[config.mk]
export PLATFORM = asap7
export DESIGN_NAME = ws2812_rx_flat
export DESIGN_NICKNAME = d
export VERILOG_FILES = /design/src/rtl/ws2812_rx_if.sv /design/src/rtl/ws2812_rx.sv /design/src/flat_wrapper.sv
export SDC_FILE = /design/constraint.sdc
export NUM_CORES = 1
export LEC_CHECK = 0
export BUFFER_PORTS_ARGS = -buffer_cell BUFx3_ASAP7_75t_R
export CAP_MARGIN = 5
export CORE_MARGIN = 2.5
export CORE_UTILIZATION = 35
export CORNER = WC
export CTS_CLUSTER_DIAMETER = 5
export DETAILED_ROUTE_END_ITERATION = 16
export PLACE_DENSITY = 0.59
export SKIP_LAST_GASP = 1
export SLEW_MARGIN = 10
export SYNTH_ARGS = -nofsm -noshare
export SYNTH_HDL_FRONTEND = slang
export SYNTH_SLANG_ARGS = --single-unit
[constraint.sdc]
# times in ps, capacitances in fF
create_clock -name clk -period 587 [get_ports clk]
set_clock_uncertainty 15 [all_clocks]
set_input_delay 146.75 -clock clk [delete_from_list [all_inputs] [get_ports clk]]
set_output_delay 146.75 -clock clk [all_outputs]
set_load 1 [all_outputs]
[src/rtl/ws2812_rx_if.sv]
// ws2812_rx_if: WS2812 serial input plus decoded-pixel output bundle.
//   master : the receiver (samples din, drives pixel/strobe outputs)
//   slave  : the pixel consumer / stimulus side (drives din)
// Handshake: pixel_valid, frame_done and error are single-cycle strobes with
// no back-pressure (there is no ready). address/red/green/blue are valid while
// pixel_valid is high and hold their value until the next pixel_valid.
interface ws2812_rx_if #(
  parameter int AW = 3
);
  logic          din;
  logic [AW-1:0] address;
  logic [7:0]    red;
  logic [7:0]    green;
  logic [7:0]    blue;
  logic          pixel_valid;
  logic          frame_done;
  logic          error;
  logic          dout;

  modport master (
    input  din,
    output address, red, green, blue, pixel_valid, frame_done, error, dout
  );

  modport slave (
    output din,
    input  address, red, green, blue, pixel_valid, frame_done, error, dout
  );
endinterface

[src/rtl/ws2812_rx.sv]
// ws2812_rx: WS2812 single-wire receiver. Synchronises din, measures high and
// low pulse widths, decodes GRB pixels MSB-first and presents them with an
// index and a one-cycle strobe. A long low ends the frame; an over-long high
// is a protocol error.
// Optional cascade mode: define WS2812RX_FORWARD_EN to forward the data that
// follows the first NUM_LEDS pixels on dout (otherwise dout is tied low).
module ws2812_rx #(
  parameter int NUM_LEDS     = 8,
  parameter int SYSTEM_CLOCK = 48_000_000
) (
  input  logic        clk,
  input  logic        reset,
  ws2812_rx_if.master bus,
  output logic [1:0]  dbg_state_o
);
  localparam int AW        = (NUM_LEDS > 1) ? $clog2(NUM_LEDS) : 1;
  localparam int CLK_KHZ   = SYSTEM_CLOCK / 1000;
  // 600 ns, 2 us and 50 us in clk cycles, rounded to nearest
  localparam int T_THRESH  = (CLK_KHZ * 6 + 5000) / 10000;
  localparam int T_MAXHIGH = (CLK_KHZ * 2 + 500) / 1000;
  localparam int T_GAP     = (CLK_KHZ * 50 + 500) / 1000;
  localparam int HW        = $clog2(T_MAXHIGH + 1);
  localparam int LW        = $clog2(T_GAP + 1);
  localparam int PW        = $clog2(NUM_LEDS + 1);
`ifdef WS2812RX_FORWARD_EN
  localparam bit FWD_EN = 1'b1;
`else
  localparam bit FWD_EN = 1'b0;
`endif

  typedef enum logic [1:0] {S_IDLE, S_HIGH, S_LOW, S_ERR} state_t;

  state_t        state_q, state_d;
  logic          sync1_q, ds_q, ds_prev_q;
  logic [HW-1:0] hcnt_q, hcnt_d;
  logic [LW-1:0] lcnt_q, lcnt_d;
  logic [4:0]    bitcnt_q, bitcnt_d;
  logic [PW-1:0] pixcnt_q, pixcnt_d;
  logic [23:0]   shift_q, shift_d;
  logic [AW-1:0] address_q, address_d;
  logic [7:0]    red_q, red_d, green_q, green_d, blue_q, blue_d;
  logic          pv_q, pv_d, fd_q, fd_d, err_q, err_d;
  logic          fwd_q, fwd_d, dout_q, dout_d;
  logic          rise, fall, bit_val;

  assign rise = ds_q & ~ds_prev_q;
  assign fall = ~ds_q & ds_prev_q;

  // Two-flop synchroniser on din plus one delay stage for edge detection
  always_ff @(posedge clk) begin
    if (reset) begin
      sync1_q   <= 1'b0;
      ds_q      <= 1'b0;
      ds_prev_q <= 1'b0;
    end else begin
      sync1_q   <= bus.din;
      ds_q      <= sync1_q;
      ds_prev_q <= ds_q;
    end
  end

  // Decoder state and registered outputs
  always_ff @(posedge clk) begin
    if (reset) begin
      state_q   <= S_IDLE;
      hcnt_q    <= '0;
      lcnt_q    <= '0;
      bitcnt_q  <= '0;
      pixcnt_q  <= '0;
      shift_q   <= '0;
      address_q <= '0;
      red_q     <= '0;
      green_q   <= '0;
      blue_q    <= '0;
      pv_q      <= 1'b0;
      fd_q      <= 1'b0;
      err_q     <= 1'b0;
      fwd_q     <= 1'b0;
      dout_q    <= 1'b0;
    end else begin
      state_q   <= state_d;
      hcnt_q    <= hcnt_d;
      lcnt_q    <= lcnt_d;
      bitcnt_q  <= bitcnt_d;
      pixcnt_q  <= pixcnt_d;
      shift_q   <= shift_d;
      address_q <= address_d;
      red_q     <= red_d;
      green_q   <= green_d;
      blue_q    <= blue_d;
      pv_q      <= pv_d;
      fd_q      <= fd_d;
      err_q     <= err_d;
      fwd_q     <= fwd_d;
      dout_q    <= dout_d;
    end
  end

  // Next-state: pulse measurement, bit decode, pixel/frame bookkeeping
  always_comb begin
    state_d   = state_q;
    hcnt_d    = hcnt_q;
    lcnt_d    = lcnt_q;
    bitcnt_d  = bitcnt_q;
    pixcnt_d  = pixcnt_q;
    shift_d   = shift_q;
    address_d = address_q;
    red_d     = red_q;
    green_d   = green_q;
    blue_d    = blue_q;
    pv_d      = 1'b0;
    fd_d      = 1'b0;
    err_d     = 1'b0;
    fwd_d     = fwd_q;
    bit_val   = 1'b0;
    case (state_q)
      S_IDLE: begin
        if (rise) begin
          state_d = S_HIGH;
          hcnt_d  = HW'(1);
        end
      end
      S_HIGH: begin
        if (fall) begin
          bit_val = (hcnt_q >= HW'(T_THRESH));
          shift_d = {shift_q[22:0], bit_val};
          lcnt_d  = LW'(1);
          state_d = S_LOW;
          if (bitcnt_q == 5'd23) begin
            bitcnt_d = '0;
            if (pixcnt_q < PW'(NUM_LEDS)) begin
              pv_d      = 1'b1;
              address_d = AW'(pixcnt_q);
              green_d   = shift_d[23:16];
              red_d     = shift_d[15:8];
              blue_d    = shift_d[7:0];
              pixcnt_d  = pixcnt_q + PW'(1);
              // last captured pixel: everything after it belongs downstream
              if (pixcnt_q == PW'(NUM_LEDS - 1)) fwd_d = 1'b1;
            end
          end else begin
            bitcnt_d = bitcnt_q + 5'd1;
          end
        end else if (hcnt_q == HW'(T_MAXHIGH - 1)) begin
          // counter is about to reach T_MAXHIGH: pulse is too long
          err_d    = 1'b1;
          state_d  = S_ERR;
          hcnt_d   = HW'(T_MAXHIGH);
          lcnt_d   = '0;
          bitcnt_d = '0;
          pixcnt_d = '0;
          fwd_d    = 1'b0;
        end else if (hcnt_q != HW'(T_MAXHIGH)) begin
          hcnt_d = hcnt_q + HW'(1);
        end
      end
      S_LOW: begin
        if (rise) begin
          state_d = S_HIGH;
          hcnt_d  = HW'(1);
        end else if (lcnt_q == LW'(T_GAP)) begin
          state_d = S_IDLE;
          if (bitcnt_q != '0)      err_d = 1'b1;
          else if (pixcnt_q != '0) fd_d  = 1'b1;
          bitcnt_d = '0;
          pixcnt_d = '0;
          fwd_d    = 1'b0;
        end else begin
          lcnt_d = lcnt_q + LW'(1);
        end
      end
      S_ERR: begin
        // wait for a clean T_GAP of low before listening again
        if (ds_q) begin
          lcnt_d = '0;
        end else if (lcnt_q == LW'(T_GAP)) begin
          state_d = S_IDLE;
          lcnt_d  = '0;
        end else begin
          lcnt_d = lcnt_q + LW'(1);
        end
      end
      default: state_d = S_IDLE;
    endcase
    dout_d = FWD_EN & fwd_d & ds_q;
  end

  assign bus.address     = address_q;
  assign bus.red         = red_q;
  assign bus.green       = green_q;
  assign bus.blue        = blue_q;
  assign bus.pixel_valid = pv_q;
  assign bus.frame_done  = fd_q;
  assign bus.error       = err_q;
  assign bus.dout        = dout_q;
  assign dbg_state_o     = state_q;
endmodule

[src/flat_wrapper.sv]
// flat-port wrapper written by rule: the top's interface ports become plain ports
module ws2812_rx_flat 
#(
  parameter int NUM_LEDS     = 8,
  parameter int SYSTEM_CLOCK = 48_000_000
)
  (clk, reset, dbg_state_o, bus_din, bus_address, bus_red, bus_green, bus_blue, bus_pixel_valid, bus_frame_done, bus_error, bus_dout);
  ws2812_rx_if #(.AW((3))) bus_i ();
  input  logic clk;
  input  logic reset;
  output logic [1:0] dbg_state_o;
  input wire logic [$bits(bus_i.din)-1:0] bus_din;
  output wire logic [$bits(bus_i.address)-1:0] bus_address;
  output wire logic [$bits(bus_i.red)-1:0] bus_red;
  output wire logic [$bits(bus_i.green)-1:0] bus_green;
  output wire logic [$bits(bus_i.blue)-1:0] bus_blue;
  output wire logic [$bits(bus_i.pixel_valid)-1:0] bus_pixel_valid;
  output wire logic [$bits(bus_i.frame_done)-1:0] bus_frame_done;
  output wire logic [$bits(bus_i.error)-1:0] bus_error;
  output wire logic [$bits(bus_i.dout)-1:0] bus_dout;
  assign bus_i.din = bus_din;
  assign bus_address = bus_i.address;
  assign bus_red = bus_i.red;
  assign bus_green = bus_i.green;
  assign bus_blue = bus_i.blue;
  assign bus_pixel_valid = bus_i.pixel_valid;
  assign bus_frame_done = bus_i.frame_done;
  assign bus_error = bus_i.error;
  assign bus_dout = bus_i.dout;
  ws2812_rx #(.NUM_LEDS(NUM_LEDS), .SYSTEM_CLOCK(SYSTEM_CLOCK)) u_core (.clk(clk), .reset(reset), .bus(bus_i), .dbg_state_o(dbg_state_o));
endmodule
[After elaboration in Yosys (flattened, before gate mapping)]
Index checks and enable logic that the tools add are counted.
Operators by class
  equality and inequality tests: 18
  reduce and logical (&&, ||, !) cells: 16
  shift-type cells: 0
  divide/modulo/power cells: 0
  bitwise logic cells: 9
  multiplexer cells: 40
  multipliers: 0
  add/subtract/negate cells: 4
  magnitude comparators: 2
Operators with widths (number)
  12-bit 2-to-1 mux: 6
  12-bit one-hot mux with 3 select lines: 1
  7-bit 2-to-1 mux: 4
  5-bit 2-to-1 mux: 5
  4-bit 2-to-1 mux: 6
  4-bit AND reduction: 4
  7-bit one-hot mux with 2 select lines: 1
  12-bit by 1-bit adder with 12-bit output (second input constant): 1
  12-bit equality test (second input constant): 1
  2-bit 2-to-1 mux: 6
  5-bit one-hot mux with 2 select lines: 1
  2-bit != test (second input constant): 4
  2-bit one-hot mux with 4 select lines: 1
  4-bit one-hot mux with 2 select lines: 1
  7-bit by 1-bit adder with 7-bit output (second input constant): 1
  7-bit equality test (second input constant): 1
  7-bit by 5-bit >= comparator with 1-bit output (second input constant): 1
  1-bit 2-to-1 mux: 7
  7-bit != test (second input constant): 1
  1-bit NOT: 7
  2-bit by 1-bit != test with 1-bit output (second input constant): 3
  3-bit by 1-bit != test with 1-bit output (second input constant): 2
  3-bit != test (second input constant): 2
  6-bit AND reduction: 1
  18 further kinds: 21
Storage, ports and cells
  bits in latches: 0
  memory bits (writable): 0
  bits in registers: 86
  memories kept: 0
  input bits: 3
  bits in read-only memories: 0

[Depth between registers and ports, before layout]
Gate-level depths: netlist of the first run.
  word-level depth: 5
  depth in mapped cells: 9
  depth with buffers taken out: 6

[Worst setup path before layout of the first run]
Ideal clock, no wire load.
  path type: reg-to-reg
  from: reg u_core.hcnt_q[2]
  to: reg u_core.lcnt_q[6]
  data arrival time: 493.3 ps
  path buffers: 2
  cell stages (with the launch flop): 9
  setup slack: 70.5 ps
  period minus slack after synthesis: 516.5 ps
  setup time: 8.2 ps
  path through: DFFHQNx1 -> OR3x1 -> OR5x1 -> AO32x1 -> AO21x2 -> BUFx6f -> AO21x1 -> AO32x1 -> BUFx3
Between the ends
  cells in the longest elaborated chain, start to end: 3
RTL lines
  start, declared: line ws2812_rx.sv:35  | logic [HW-1:0] hcnt_q, hcnt_d;
  start signal, assigned: line ws2812_rx.sv:82  | hcnt_q <= hcnt_d;
  7-bit equality test: line ws2812_rx.sv:144  | end else if (hcnt_q == HW'(T_MAXHIGH - 1)) begin
  3-bit by 1-bit != test with 1-bit output (no source line)
  4-bit AND reduction (no source line)
  end signal, assigned: line ws2812_rx.sv:83  | lcnt_q <= lcnt_d;
  end, declared: line ws2812_rx.sv:36  | logic [LW-1:0] lcnt_q, lcnt_d;
Every way passes these cells.
A chain may end at the register's enable or synchronous reset.

[Final worst setup path of the first run]
  from: reg u_core.hcnt_q[2]
  to: reg u_core.lcnt_q[4]
Same word-level chain as after synthesis.

==> flow_summary.yaml, run 1 <==
clock_network:
  clk-insertion-delay-late_ps: 96
  postCtsSetupRepairBufs: 0
  tritoncts_num_sinks: 86
  clkSlewWorstSetupHoldPaths_ps: 37
  cts.hold.buffers_added: 0
  cts-htree-levels: 3
  tritoncts_clock_tree: "done"
  cts.repair.resized: 0
  clock_tree.root_cell: "BUFx4"
  cts-buffers-inserted: 9
  cts-root-to-sink-buffers: 2
power:
  total_switching_power_mw: 0.0563
  design_power_total_mw: 0.232
  combPwrFrac_pct: 5.6
  vdd.ir_drop.worst_mv: 0.951
  power.switching_fraction_pct: 24.3
  power_frac_clock_pct: 34.6
  internal_power_mw: 0.175
  p_per_area_nw_per_um2: 3640
  seqPwrFrac_pct: 59.8
  p_leak_nw: 860
synthesis:
  synthesis.instances: 516
  mappedNetlistNets: 519
  synth_ff_type: "DFFHQNx1"
  yosysWarningCount: 1
  yosys_register_bits: 86
  ys_seq_area_share_pct: 40.2
  netlist_area_um2: 62.3
  avgSynthCellArea_um2: 0.121
  netlist-cell-type-count: 39
  synthArstFlopShare_pct: 0
timing:
  report.final.setup_viol: 0
  finalHoldViolations: 0
  finalWorstPathRequiredPeriod_ps: 528
  grt_setup_unrepaired: "no"
  worstMarginPinSlew_ps: 193
  fin_tns_setup_ps: 0
  report.final.slew_viol_count: 0
  max_clock_freq_mhz: 1900
  max_slew_margin_pct: 39.6
  layout_worst_path_cycle_share_pct: 89.9
floorplanning:
  floorplan.initialDensity_pct: 36.2
  fp.dieH_um: 18.3
  row_count: 48
  boundaryPins: 36
  design.die.area_um2: 337
  core_area_um2: 172
  fp.dieW_um: 18.3
detailed_routing:
  drtAntennaViolNets: 0
  avgRoutedWirePerCell_um: 1.82
  route.detailed.vias_per_inst: 6.77
  drtPass1Iterations: 3
  drcViolationCount: 0
  vias: 3933
  detail_route.wirelength_um: 1060
  initialDrtViolationCount: 100
final_layout:
  layout-drive-gt1-share_pct: 31.3
  flow.area_growth_from_synthesis_pct: 2.06
  final_cell_area_um2: 63.6
  total_number_of_nets_in_the_final_design: 484
  fill_cells: 844
  antenna-diode-count: 0
critical_path:
  r2r_setup_slack_ps: 59
  worst_ep_arrival_time_ps: 588
  crit_path_max_fanout: 13
  crit_path_start_kind: "flop"
  timing.critical_path.to_type: "flop"
  timing_worst_setup_path_type: "reg2reg"
  required_ps: 647
outcome:
  run_status: "finished, final reports clean"
global_route:
  globalRouteOverflowTotal: 0
  grt_util_all_layers_pct: 3.87
  grt_first_pass_wirelength_um: 1750
  grt_pass1_vias: 3618
  grt_start_max_net_pins: 44
place:
  numPortBuffers: 34
  post-dp-hpwl_um: 734
  place.gp.congestion: 0.502
  placement.cell_area_um2: 62.0
job:
  cap_viol_max_count: 0
hold_path:
  hold_path.class: "reg2reg"
## Yosys cell counts, types with 2 or more instances
cell type	n	share of area, %
BUFx3	4	0.56
NAND2x1	43	6.0
BUFx6f	2	0.47
OA21x2	6	0.98
OR5x2	2	0.42
OAI21x1	4	0.75
INVx1	74	5.2
AND4x1	14	2.3
BUFx2	82	9.6
AND5x1	3	0.56
AOI21x1	4	0.75
OA211x2	55	10
NOR2x1	22	3.1
AND3x1	12	1.7
OR2x2	6	0.84
AND2x2	12	1.7
OR5x1	3	0.56
AO22x1	3	0.63
NOR3x1	2	0.51
OR4x1	4	0.65
OR3x1	21	2.9
DFFHQNx1	86	40
AND4x2	3	0.56
INVx2	2	0.19
AO21x1	23	3.2
AO32x1	11	2.1
## critical path, cell delays in order, from the launching register on
cell	delay, ps
DFFHQNx1	107
OR3x1	64
OR5x1	96
AO32x1	66
NOR3x1	68
AO22x1	60
AO21x1	31
## power by group through the flow
stage | clock network [mW] | logic, mW | registers (mW)
finish | 0.0802 | 0.0130 | 0.139
global route | 0.0865 | 0.0137 | 0.139
CTS | 0.0823 | 0.0130 | 0.139
detailed placement | 0 | 0.0130 | 0.144
global placement | 0 | 0.0128 | 0.144
floorplan | 0 | 0.0129 | 0.144
## per-layer routing
metal	wire length [um]	global-route usage (%)
M2	462	9.13
M3	494	7.15
M7	0	0
M5	19	0.778
M6	0	0
M4	83	1.76
## area by class of cell
class	count	area (um2)	area share, %
flip-flops and latches	86	25.1	39.4
clock inverters	4	0.365	0.573
inverters	76	3.37	5.29
well taps	96	2.80	4.40
clock buffers	11	1.24	1.95
tie cells	1	0.0437	0.0688
multi-input cells	263	26.9	42.4
repair buffers	44	3.78	5.94
## path summary, 6_finish.rpt
kind | startpoint | to | cells past startpoint
min | u_core.sync1_q | u_core.ds_q | 1
max reg2reg | u_core.hcnt_q[2] | u_core.lcnt_q[4] | 6
min reg2reg | u_core.sync1_q | u_core.ds_q | 1
max | u_core.hcnt_q[2] | u_core.lcnt_q[4] | 6
## stage by stage
| stage | util [%] | setup WS [ps] | hold WS [ps] | instances |
|---|---|---|---|---|
| finish | 36.9 | 59.4 | 56.9 | 581 |
| global route | 36.9 | 43.1 | 51.1 | 581 |
| CTS | 36.9 | 57.8 | 55.6 | 581 |
| detailed placement | 36.0 | 63.3 | 58.1 | 566 |
| global placement | 36.0 | 74.1 | 57.6 | 566 |
| floorplan | - | 70.5 | 56.7 | 516 |
## cells by family after synthesis
kind of cell,count (synthesis),share of synthesized area [%]
compound gates,113,20.6
xor+xnor,2,0.515
buf+inv,166,16.5
other cells,1,0.0702
simple gates,148,22.1
flops,86,40.2
## placed cells by master (no fill, tap or decap), types with 2 or more instances in the layout
cell      count
AND4x1       14
NAND2x1      43
OR5x2         2
AOI21x1       4
NOR3x1        2
OA211x2      55
OR3x1        21
AO32x1       11
DFFHQNx1     86
BUFx3        39
AO21x1       23
AND4x2        3
INVx1        73
AND3x1       12
BUFx4         9
OAI21x1       4
INVx3         2
NOR2x1       22
AO22x1        3
BUFx2         5
AND2x2       12
INVx2         3
AND5x1        3
OR5x1         3
OR2x2         6
OR4x1         4
OA21x2        6
## sequential cells by signal, summed over array words and instances, names as in the netlist, 2 cells and up
signal              count
u_core.bus.address      3
u_core.bus.blue         8
u_core.pixcnt_q         4
u_core.shift_q         23
u_core.hcnt_q           7
u_core.dbg_state_o      2
u_core.bus.green        8
u_core.lcnt_q          12
u_core.bitcnt_q         5
u_core.bus.red          8
Power figures use the tool's default switching activity.
==> run 2: changes to the inputs <==
--- a/config.mk
+++ b/config.mk
@@ -8,11 +8,11 @@
 export BUFFER_PORTS_ARGS = -buffer_cell BUFx3_ASAP7_75t_R
 export CAP_MARGIN = 5
 export CORE_MARGIN = 2.5
-export CORE_UTILIZATION = 35
+export CORE_UTILIZATION = 60
 export CORNER = WC
 export CTS_CLUSTER_DIAMETER = 5
 export DETAILED_ROUTE_END_ITERATION = 16
-export PLACE_DENSITY = 0.59
+export PLACE_DENSITY = 0.87
 export SKIP_LAST_GASP = 1
 export SLEW_MARGIN = 10
 export SYNTH_ARGS = -nofsm -noshare
==> run 2 against run 1 <==
- via count shrank 3.1%
- global-route usage grew 1.3 points
- cell area shrank 1.1%
- cell count shrank 3.8%
- non-clock buffer count shrank 1
- hold slack lost 9.9 ps
- highest routed layer unchanged
==> flow_summary.yaml, run 2 (synthesized netlist as in run 1, its figures left out) <==
critical_path:
  crit_path_start_kind: "flop"
  critPathTopFamily: "simple AND/OR/NAND/NOR gates"
  required_ps: 652
  worst_ep_arrival_time_ps: 597
  cpPeakStageDelay_ps: 115
  cp.buffers_inverters: 0
  timing_worst_setup_path_type: "reg2reg"
  crit_path_max_fanout: 13
  timing.critical_path.to_type: "flop"
  critical_path_cell_count: 6
  critical_path.cell_chain: "OR3x1 > OR5x1 > AO32x1 > NOR3x1 > AO22x1 > AO21x1"
  timing.reg2reg.worst_path_depth: 6
  critical_path.slowest_cell: "DFFHQNx1"
final_layout:
  reg_top3: "u_core.shift_q (23), u_core.lcnt_q (12)"
  flip_flop_count_of_the_largest_register_all_copies_and_words_added: 23
  flow.area_growth_from_synthesis_pct: 0.935
  total_number_of_nets_in_the_final_design: 483
  antenna-diode-count: 0
  area.sequential_um2: 25.1
  finalNonFillerCells: 559
  layout.cells.most_common_list: "DFFHQNx1 (86), INVx1 (73), OA211x2 (55)"
  regMostFlops: "u_core.shift_q"
  multi_input_gate_area_in_the_final_layout_um2: 26.9
  layout-drive-gt1-share_pct: 31.3
  final_cell_area_um2: 62.9
  fill_cells: 511
  final_common_cell: "DFFHQNx1"
power:
  p_per_area_nw_per_um2: 3660
  vdd.ir_drop.worst_mv: 1.81
  p_leak_nw: 859
timing:
  finalWorstPathRequiredPeriod_ps: 532
  fin_tns_setup_ps: 0
  max_clock_freq_mhz: 1880
  final.hold.worst_slack_ps: 47.0
  report.final.setup_viol: 0
  finalHoldViolations: 0
  grt_setup_unrepaired: "no"
  layout_worst_path_cycle_share_pct: 90.7
  report.final.slew_viol_count: 0
  worstMarginPinSlew_ps: 172
  max_slew_margin_pct: 46.2
detailed_routing:
  avgRoutedWirePerCell_um: 1.72
  route.detailed.vias_per_inst: 6.82
  drtPass1Iterations: 3
  vias: 3810
  drcViolationCount: 0
  initialDrtViolationCount: 78
  detail_route.wirelength_um: 962
  drtAntennaViolNets: 0
clock_network:
  cts.hold.buffers_added: 0
  postCtsSetupRepairBufs: 0
  cts.repair.resized: 0
  clkSlewWorstSetupHoldPaths_ps: 62
  cts-root-to-sink-buffers: 2
  tritoncts_clock_tree: "done"
  clk-insertion-delay-late_ps: 102
  clock_tree.root_cell: "BUFx2"
  tritoncts_num_sinks: 86
  cts-htree-levels: 3
  cts-buffers-inserted: 9
hold_path:
  hold_path.class: "in2reg"
  hold_depth: 2
floorplanning:
  boundaryPins: 36
  floorplan.initialDensity_pct: 61.5
  fp.dieH_um: 15.2
  core_area_um2: 101
  fp.dieW_um: 15.2
  row_count: 37
  design.die.area_um2: 231
outcome:
  run_status: "finished, final reports clean"
place:
  post-dp-hpwl_um: 690
  placement.cell_area_um2: 61.3
  numPlacedInstances: 543
  place.gp.congestion: 0.547
  numPortBuffers: 34
global_route:
  grt_first_pass_wirelength_um: 1620
  grt_pass1_vias: 3619
  grt_start_max_net_pins: 44
  globalRouteOverflowTotal: 0
  grt_util_all_layers_pct: 5.15
job:
  cap_viol_max_count: 0
run 2: cell types whose count changed in the layout (fill, tap and decap cells not counted), sizes merged:
cell  before  now
BUF       55   56
INV       80   79
run 2: stage by stage:
stage	worst slack [ps]	power [mW]	utilization, %
after floorplan	70.5	0.157	-
after global placement	79.1	0.157	60.4
after detailed placement	70.1	0.157	60.4
after CTS	57.1	0.231	62.0
after global routing	38.5	0.236	62.0
final	54.8	0.230	62.0
run 2: report_power, final:
group          leakage (nW)  internal [mW]  switching (mW)
sequential              217          0.137         0.00148
combinational           615        0.00494         0.00711
clock                  26.8         0.0327          0.0461
total                   859          0.175          0.0547
run 2: per-layer routing:
| metal | GRT usage, % | up-vias | share of wire [%] | wire, um |
|---|---|---|---|---|
| M1 | - | 1613 | - | - |
| M2 | 11.6 | 1993 | 42 | 403 |
| M3 | 10.3 | 178 | 49 | 469 |
| M4 | 1.59 | 26 | 7.4 | 71 |
| M5 | 1.42 | 0 | 1.9 | 18 |
| M6 | 0 | 0 | 0 | 0 |
| M7 | 0 | - | 0 | 0 |
run 2: path summary, 6_finish.rpt:
check / from / endpoint / slack [ps]
worst min-delay path: bus_din / u_core.sync1_q / 47
worst max-delay path: u_core.hcnt_q[2] / u_core.lcnt_q[4] / 55
worst min register to register: u_core.sync1_q / u_core.ds_q / 50
worst max register to register: u_core.hcnt_q[2] / u_core.lcnt_q[4] / 55
run 2: cell type report:
cell class,instances,area share (%)
inverters,76,5.35
flip-flops and latches,86,39.9
repair buffers,43,5.89
multi-input cells,263,42.8
well taps,74,3.43
clock buffers,13,2.13
tie cells,1,0.0695
clock inverters,3,0.440
==> run 3: changes to the inputs <==
==> constraint.sdc (replaced) <==
# times in ps, capacitances in fF
create_clock -name clk -period 587 [get_ports clk]
set_clock_uncertainty 15 [all_clocks]
set_input_delay 58.7 -clock clk [delete_from_list [all_inputs] [get_ports clk]]
set_output_delay 58.7 -clock clk [all_outputs]
set_load 1 [all_outputs]
==> run 3 against run 2 <==
- routed wire length up 3.2%
- combinational power up 3%
- setup slack worse by 1.1 ps
- fmax down 0.21%
- die area unchanged
- register-to-register slack about the same
- critical path depth unchanged
- hold slack worse by 25 ps
- global-route usage up 0.13 points
- cell count up 1.1%
- critical path type unchanged
- largest power group unchanged
- highest routed layer unchanged
==> flow_summary.yaml, run 3 (synthesized netlist as in run 1, its figures left out) <==
outcome:
  run_status: "finished, final reports clean"
clock_network:
  tritoncts_num_sinks: 86
  cts-htree-levels: 3
  postCtsSetupRepairBufs: 0
  clock_tree.root_cell: "BUFx2"
  cts-buffers-inserted: 9
  clkSlewWorstSetupHoldPaths_ps: 66
  clk-insertion-delay-late_ps: 102
  cts-root-to-sink-buffers: 2
  tritoncts_clock_tree: "done"
  cts.repair.resized: 0
final_layout:
  total_number_of_nets_in_the_final_design: 489
  flow.area_growth_from_synthesis_pct: 1.89
  final_cell_area_um2: 63.5
  reg_top3: "u_core.shift_q (23), u_core.lcnt_q (12)"
  layout.cells.most_common_list: "DFFHQNx1 (86), INVx1 (73), OA211x2 (55)"
  area.sequential_um2: 25.1
  finalNonFillerCells: 565
  antenna-diode-count: 0
  fill_cells: 540
  flip_flop_count_of_the_largest_register_all_copies_and_words_added: 23
  layout-drive-gt1-share_pct: 32.2
  multi_input_gate_area_in_the_final_layout_um2: 26.9
  final_common_cell: "DFFHQNx1"
  regMostFlops: "u_core.shift_q"
timing:
  max_clock_freq_mhz: 1880
  finalHoldViolations: 0
  finalWorstSetupSlack_ps: 53.7
  max_slew_margin_pct: 37.5
  fin_tns_setup_ps: 0
  grt_setup_unrepaired: "no"
  layout_worst_path_cycle_share_pct: 90.8
  finalWorstPathRequiredPeriod_ps: 533
  report.final.slew_viol_count: 0
  report.final.setup_viol: 0
  worstMarginPinSlew_ps: 200
critical_path:
  crit_path_start_kind: "flop"
  worst_ep_arrival_time_ps: 597
  timing.critical_path.to_type: "flop"
  required_ps: 651
  cpPeakStageDelay_ps: 116
  critical_path.cell_chain: "OR3x1 > OR5x1 > AO32x1 > NOR3x1 > AO22x1 > AO21x1"
  crit_path_max_fanout: 13
  critical_path.slowest_cell: "DFFHQNx1"
  timing_worst_setup_path_type: "reg2reg"
detailed_routing:
  avgRoutedWirePerCell_um: 1.76
  drtPass1Iterations: 4
  detail_route.wirelength_um: 993
  vias: 4023
  initialDrtViolationCount: 167
  route.detailed.vias_per_inst: 7.12
  drcViolationCount: 0
  drtAntennaViolNets: 0
global_route:
  grt_first_pass_wirelength_um: 1680
  globalRouteOverflowTotal: 0
  grt_pass1_vias: 3678
  grt_start_max_net_pins: 44
  grt_util_all_layers_pct: 5.29
hold_path:
  hold_path.class: "in2reg"
floorplanning:
  fp.dieW_um: 15.2
  fp.dieH_um: 15.2
  design.die.area_um2: 231
  row_count: 37
  floorplan.initialDensity_pct: 61.5
  core_area_um2: 101
  boundaryPins: 36
power:
  power.switching_fraction_pct: 24.3
  p_leak_nw: 869
  power_frac_clock_pct: 36.4
  design_power_total_mw: 0.238
  vdd.ir_drop.worst_mv: 1.64
  internal_power_mw: 0.180
  combPwrFrac_pct: 5.5
  total_switching_power_mw: 0.0580
  seqPwrFrac_pct: 58.2
  p_per_area_nw_per_um2: 3760
place:
  placement.cell_area_um2: 61.3
  place.gp.congestion: 0.530
  numPortBuffers: 34
  numPlacedInstances: 543
  detailedPlace.worstSlack_ps: 71.5
  post-dp-hpwl_um: 697
job:
  cap_viol_max_count: 0
run 3: changes by cell type in the layout (fill, tap and decap cells not counted), sizes merged:
| cell | before | now |
|---|---|---|
| BUF | 56 | 61 |
| INV | 79 | 80 |
run 3: area by class of cell:
cell class              count  share of cell area [%]
clock buffers              12                    2.23
clock inverters             4                   0.643
inverters                  76                    5.30
multi-input cells         263                    42.4
flip-flops and latches     86                    39.5
well taps                  74                    3.40
tie cells                   1                  0.0689
repair buffers             49                    6.45
run 3: metal layers:
layer	up-vias	track usage [%]	wire length, um
M7	-	0	0
M6	0	0	0
M5	0	1.06	14
M4	30	1.72	83
M3	202	10.5	499
M2	2166	12.3	394
M1	1625	-	-
run 3: path summary, 6_finish.rpt:
path / startpoint / depth (start not counted) / slack (ps) / end
max: u_core.hcnt_q[2] / 6 / 54 / u_core.lcnt_q[5]
min: reset / 4 / 22 / u_core.pixcnt_q[2]
max reg2reg: u_core.hcnt_q[2] / 6 / 54 / u_core.lcnt_q[5]
min reg2reg: u_core.sync1_q / 1 / 57 / u_core.ds_q
run 3: timing repair:
item | 4_1_cts | 5_1_grt
endpoints found under the hold margin | 7 | 1
hold buffers | 5 | 1
setup endpoints to repair | 0 | 0
run 3: stage by stage:
step | hold WS [ps] | util, %
final | 22.0 | 62.6
after floorplan | 53.3 | -
after CTS | 4.63 | 62.6
after global routing | 13.3 | 62.6
after global placement | 58.1 | 60.4
after detailed placement | 59.5 | 60.4
run 3: worst max-delay path: cells and delay by family, from the launching register on:
kind | cells | cell delay, ps
compound gates | 3 | 151
simple gates | 3 | 226
flops | 1 | 116
run 3: power groups by stage:
stage	sequential [mW]	combinational, mW	clock [mW]
floorplan	0.144	0.0129	0
detailed placement	0.144	0.0124	0
global route	0.139	0.0138	0.0923
global placement	0.144	0.0122	0
CTS	0.139	0.0129	0.0879
finish	0.139	0.0131	0.0867
